**src/rtl/demux_pkg.sv**
```systemverilog
// Shared definitions for the single-bit registered demultiplexer.
package demux_pkg;

    localparam logic DEMUX_IDLE = 1'b0;

    function automatic logic sel_in_range(input int unsigned sel, input int unsigned n_out);
        return (sel < n_out);
    endfunction

endpackage

```
**src/rtl/demux_1bit_sync.sv**
```systemverilog
// Registered 1-to-N single-bit demultiplexer with a sticky out-of-range select flag.
module demux_1bit_sync
    import demux_pkg::*;
#(
    parameter int unsigned N_OUT      = 2,
    parameter int unsigned SEL_W      = $clog2(N_OUT),
    parameter bit          HOLD_UNSEL = 1'b0
) (
    input  logic             clk,
    input  logic             rst,
    input  logic             en,
    input  logic             x,
    input  logic [SEL_W-1:0] sel,
    output logic [N_OUT-1:0] y,
    output logic [SEL_W-1:0] sel_q,
    output logic             sel_err
);

    always_ff @(posedge clk) begin
        if (rst) begin
            y       <= {N_OUT{DEMUX_IDLE}};
            sel_q   <= '0;
            sel_err <= 1'b0;
        end else if (en) begin
            sel_q <= sel;
            if (sel_in_range(32'(sel), N_OUT)) begin
                for (int unsigned i = 0; i < N_OUT; i++) begin
                    if (i == 32'(sel))
                        y[i] <= x;
                    else if (!HOLD_UNSEL)
                        y[i] <= DEMUX_IDLE;
                end
            end else begin
                // Out-of-range select clears every output even in hold mode.
                y       <= {N_OUT{DEMUX_IDLE}};
                sel_err <= 1'b1;
            end
        end
    end

endmodule

```
**config.mk**
```make
export PLATFORM = ihp-sg13g2
export DESIGN_NAME = demux_1bit_sync
export DESIGN_NICKNAME = d
export VERILOG_FILES = /design/src/rtl/demux_pkg.sv /design/src/rtl/demux_1bit_sync.sv
export SDC_FILE = /design/constraint.sdc
export NUM_CORES = 1
export LEC_CHECK = 0
export ABC_AREA = 1
export BUFFER_PORTS_ARGS = -buffer_cell sg13g2_buf_2
export CELL_PAD_IN_SITES_DETAIL_PLACEMENT = 0
export CELL_PAD_IN_SITES_GLOBAL_PLACEMENT = 2
export CORE_AREA = 22 22 85 88
export CTS_CLUSTER_DIAMETER = 60
export CTS_CLUSTER_SIZE = 4
export DETAILED_ROUTE_END_ITERATION = 10
export DIE_AREA = 0 0 107 110
export GPL_TIMING_DRIVEN = 0
export PLACE_DENSITY = 0.39
export SYNTH_ARGS = -nofsm -noshare
export SYNTH_HDL_FRONTEND = slang
export SYNTH_SLANG_ARGS = --single-unit
```
**constraint.sdc**
```tcl
create_clock -name clk -period 0.8 [get_ports clk]
set_input_delay 0.08 -clock clk [delete_from_list [all_inputs] [get_ports clk]]
set_output_delay 0.08 -clock clk [all_outputs]
set_load 0.01 [all_outputs]
```
# Yosys cells after proc, flatten, opt, wreduce, memory -nomap -nowiden
# Cells that the tools add are included.
# word_totals
ff_bits	3
# classes
muxes	2
# ops
op	count
1-bit 2-to-1 mux	2

# Logic depth before layout (Yosys ltp)
# depth
word_depth	1
mapped_depth	3
depth_no_buf	3

# Worst setup path before layout
# Ideal clock, no wire load.
# synth_path
path_kind	register to register
startpoint	reg y[1] (netlist name)
endpoint	reg y[1]
setup_ps	123
arrival_time_ps	309
t_required_ps	677
setup_slack_ps	368
path_stages_with_launch	3
period_less_slack_ps	432
path_cell_list	dfrbpq_1 -> o21ai_1 -> a21oi_1
# synth_lines
element	line_no	rtl
end signal, assigned	demux_1bit_sync.sv:21	y <= {N_OUT{DEMUX_IDLE}};
end signal, assigned	demux_1bit_sync.sv:35	y <= {N_OUT{DEMUX_IDLE}};
end, declared	demux_1bit_sync.sv:14	output logic [N_OUT-1:0] y,

# Worst setup path after layout
# layout_path
startpoint	reg y[1]
endpoint	out y[1]
# No word-level cell between the ends.

==> qor.csv <==
metric;value;unit
final WL;652;um
commonest non-fill, non-tap cells in the layout;buf_2, a21oi_1, dfrbpq_1, tiehi;
slowest stage delay, CP;0.18;ns
Crit. path cell count;1;
Skew-Pair Late Insertion Delay;0.14;ns
Worst Path Max Fanout;2;
Wirelength per Cell;22.5;um
TritonCTS Sinks;3;
Yosys Warn Count;1;
DR DRC count;0;
DR vias/cell;4.24;
antenna violations before repair;0;
gp weighted congestion;0.460;
routed vias;123;
port buffer count;7;
hpwl dp;568;um
top sig layer;Metal3;
CTS Buf Count;3;
setup_tns;0;ns
Metal2 wire length;324;um
mux cell area share after synthesis;0;%
max-fanout violation count;0;
core area;4040;um2
Post-CTS Hold Buffers;0;
crit path time final;0.490;ns
FF-to-FF Start;y[1];
worst reg2reg setup slack;0.36;ns
Simple-Gate Fraction of Synth Area;9.93;%
first-pass GRT wire length;972;um
Worst path slowest cell;dfrbpq_1;
Seq/Total Area, Yosys;57.4;%
critical path class;reg2out;
Critical Path End Type;output port;
clock root cell;buf_2;
Reg clk slew, reported paths;0.03;ns
Hold Crit Class;in2reg;
PD cells;1010;nW/um2
Worst Path Buf+Inv;1;
compound-gate portion of the synthesized area;17.7;%
1st-pass router iterations;1;
max cap viols;0;
synthesized area per cell;16.0;um2
routed wl Metal4;0;um
Critical Path End;y[1];
share of layout cells above drive strength 1;37.9;%
flops & latches, synth;3;
Final setup viols;0;
Metal3 WL;328;um
I/O pin count;9;
GRT overflow;0;
leakage;0.228;uW
post-CTS resize count;0;
Power Total;371;uW
commonest non-fill, non-tap cell in the layout;buf_2;
synth-to-layout area growth;43.3;%
Cells after Synth;16;
CP startpoint kind;register;
launch point of the worst path;y[1];
xor/xnor share of the synthesized area;0;%
initial core utilization;6.33;%
vias in the first global route;151;
post-place instance area;334;um2
Mapped Area;256;um2
maximum number of pins on one net before global-route repair;7;
RSZ-0062 raised after global routing;no;
relative slew slack;97.1;%
Worst Reg-to-Reg Cells;2;
Die Y;110;um
Critical R2R Capture;y[1];
full die area;11800;um2
Cell variety after synth;11;
Total GRT Usage;1.03;%
worst vdd rail ir drop;2.10;mV
postcts setup bufs;0;
largest family of logic cells by synthesized area;compound AO/OA/AOI/OAI gates;
Slew @ Worst Pin;0.0727;ns
post-route non-filler standard cell count;29;
TritonCTS clock tree;built;
initial detailed-routing violation count;0;
endpoints failing hold;0;
Max Root-Sink Buffers;2;
fillers;325;
crit path cell chain;buf_2;
critical path data arrival time;0.41;ns
H-Tree Depth;1;
Final Max Slew Viols;0;
nets@finish;35;
Final Cycle Share;61.2;%
Final Cell Area;367;um2
status;completed;
dpl cells;25;
critical path's top delay family;flip-flops;
die width;107;um
Critical Path RT;0.72;ns
diode count;0;
Well Taps;0;
hold path depth;2;
ANT nets after route;0;
Setup Skew;0;ns
row count;17;
Peak Freq;2040;MHz
==> worst register-to-register path, stage delays in order, from the launching register on <==
cell,delay [ns]
dfrbpq_1,0.18
o21ai_1,0.06
a21oi_1,0.07
==> routing by layer <==
layer   vias to the layer above  GRT usage (%)
Metal5                        -              0
Metal4                        0              0
Metal3                        0           1.91
Metal2                       50           2.25
Metal1                       73              -
==> metrics by stage <==
| stage | utilization, % | setup slack [ns] | hold slack (ns) |
|---|---|---|---|
| after floorplan | - | 0.368 | 0.133 |
| after global placement | 8.26 | 0.316 | 0.209 |
| after detailed placement | 8.26 | 0.325 | 0.214 |
| after CTS | 9.07 | 0.302 | 0.0686 |
| after global routing | 9.07 | 0.267 | 0.0583 |
| final | 9.07 | 0.310 | 0.0680 |
==> worst min-delay path by stage <==
| stage | start | endpoint | slack (ns) |
|---|---|---|---|
| 6_report | rst | y[0] | 0.07 |
| 5_1_grt | rst | y[0] | 0.06 |
| 3_3_place_gp | rst | y[0] | 0.21 |
| 4_1_cts | rst | y[0] | 0.07 |
| 3_5_place_dp | rst | y[0] | 0.21 |
| 2_1_floorplan | rst | y[0] | 0.13 |
==> where the power goes <==
group	switching [uW]	internal, uW
Clock	49.2	76.8
Combinational	16.4	13.9
Sequential	2.43	212
Total	68.0	303
==> cells by family after synthesis <==
group / count (synthesis)
other: 2
AND/OR/NAND/NOR: 3
flip-flops: 3
buffers and inverters: 3
AO/OA/AOI/OAI: 5
==> state kept, by name, indices dropped and copies added (netlist names) <==
register / count
y: 2
sel_q: 1
==> layout make-up <==
| type | instances | area (um2) | area share (%) |
|---|---|---|---|
| clock inverters | 1 | 5.44 | 1.49 |
| repair buffers | 7 | 63.5 | 17.3 |
| multi-input cells | 8 | 70.8 | 19.3 |
| flip-flops and latches | 3 | 147 | 40.1 |
| clock buffers | 3 | 27.2 | 7.43 |
| plain buffers | 1 | 7.26 | 1.98 |
| inverters | 2 | 16.3 | 4.46 |
| tie cells | 4 | 29.0 | 7.92 |
==> synth_stat cells <==
| cell | instances | area (um2) |
|---|---|---|
| nand3_1 | 1 | 9.07 |
| a21oi_1 | 3 | 27.2 |
| inv_1 | 1 | 5.44 |
| buf_1 | 1 | 7.26 |
| dfrbpq_1 | 3 | 147 |
| tiehi | 1 | 7.26 |
| tielo | 1 | 7.26 |
| nand2_1 | 1 | 7.26 |
| nand2b_1 | 1 | 9.07 |
| o21ai_1 | 2 | 18.1 |
| inv_4 | 1 | 10.9 |
Note: power is estimated with default switching activity, not from simulation.
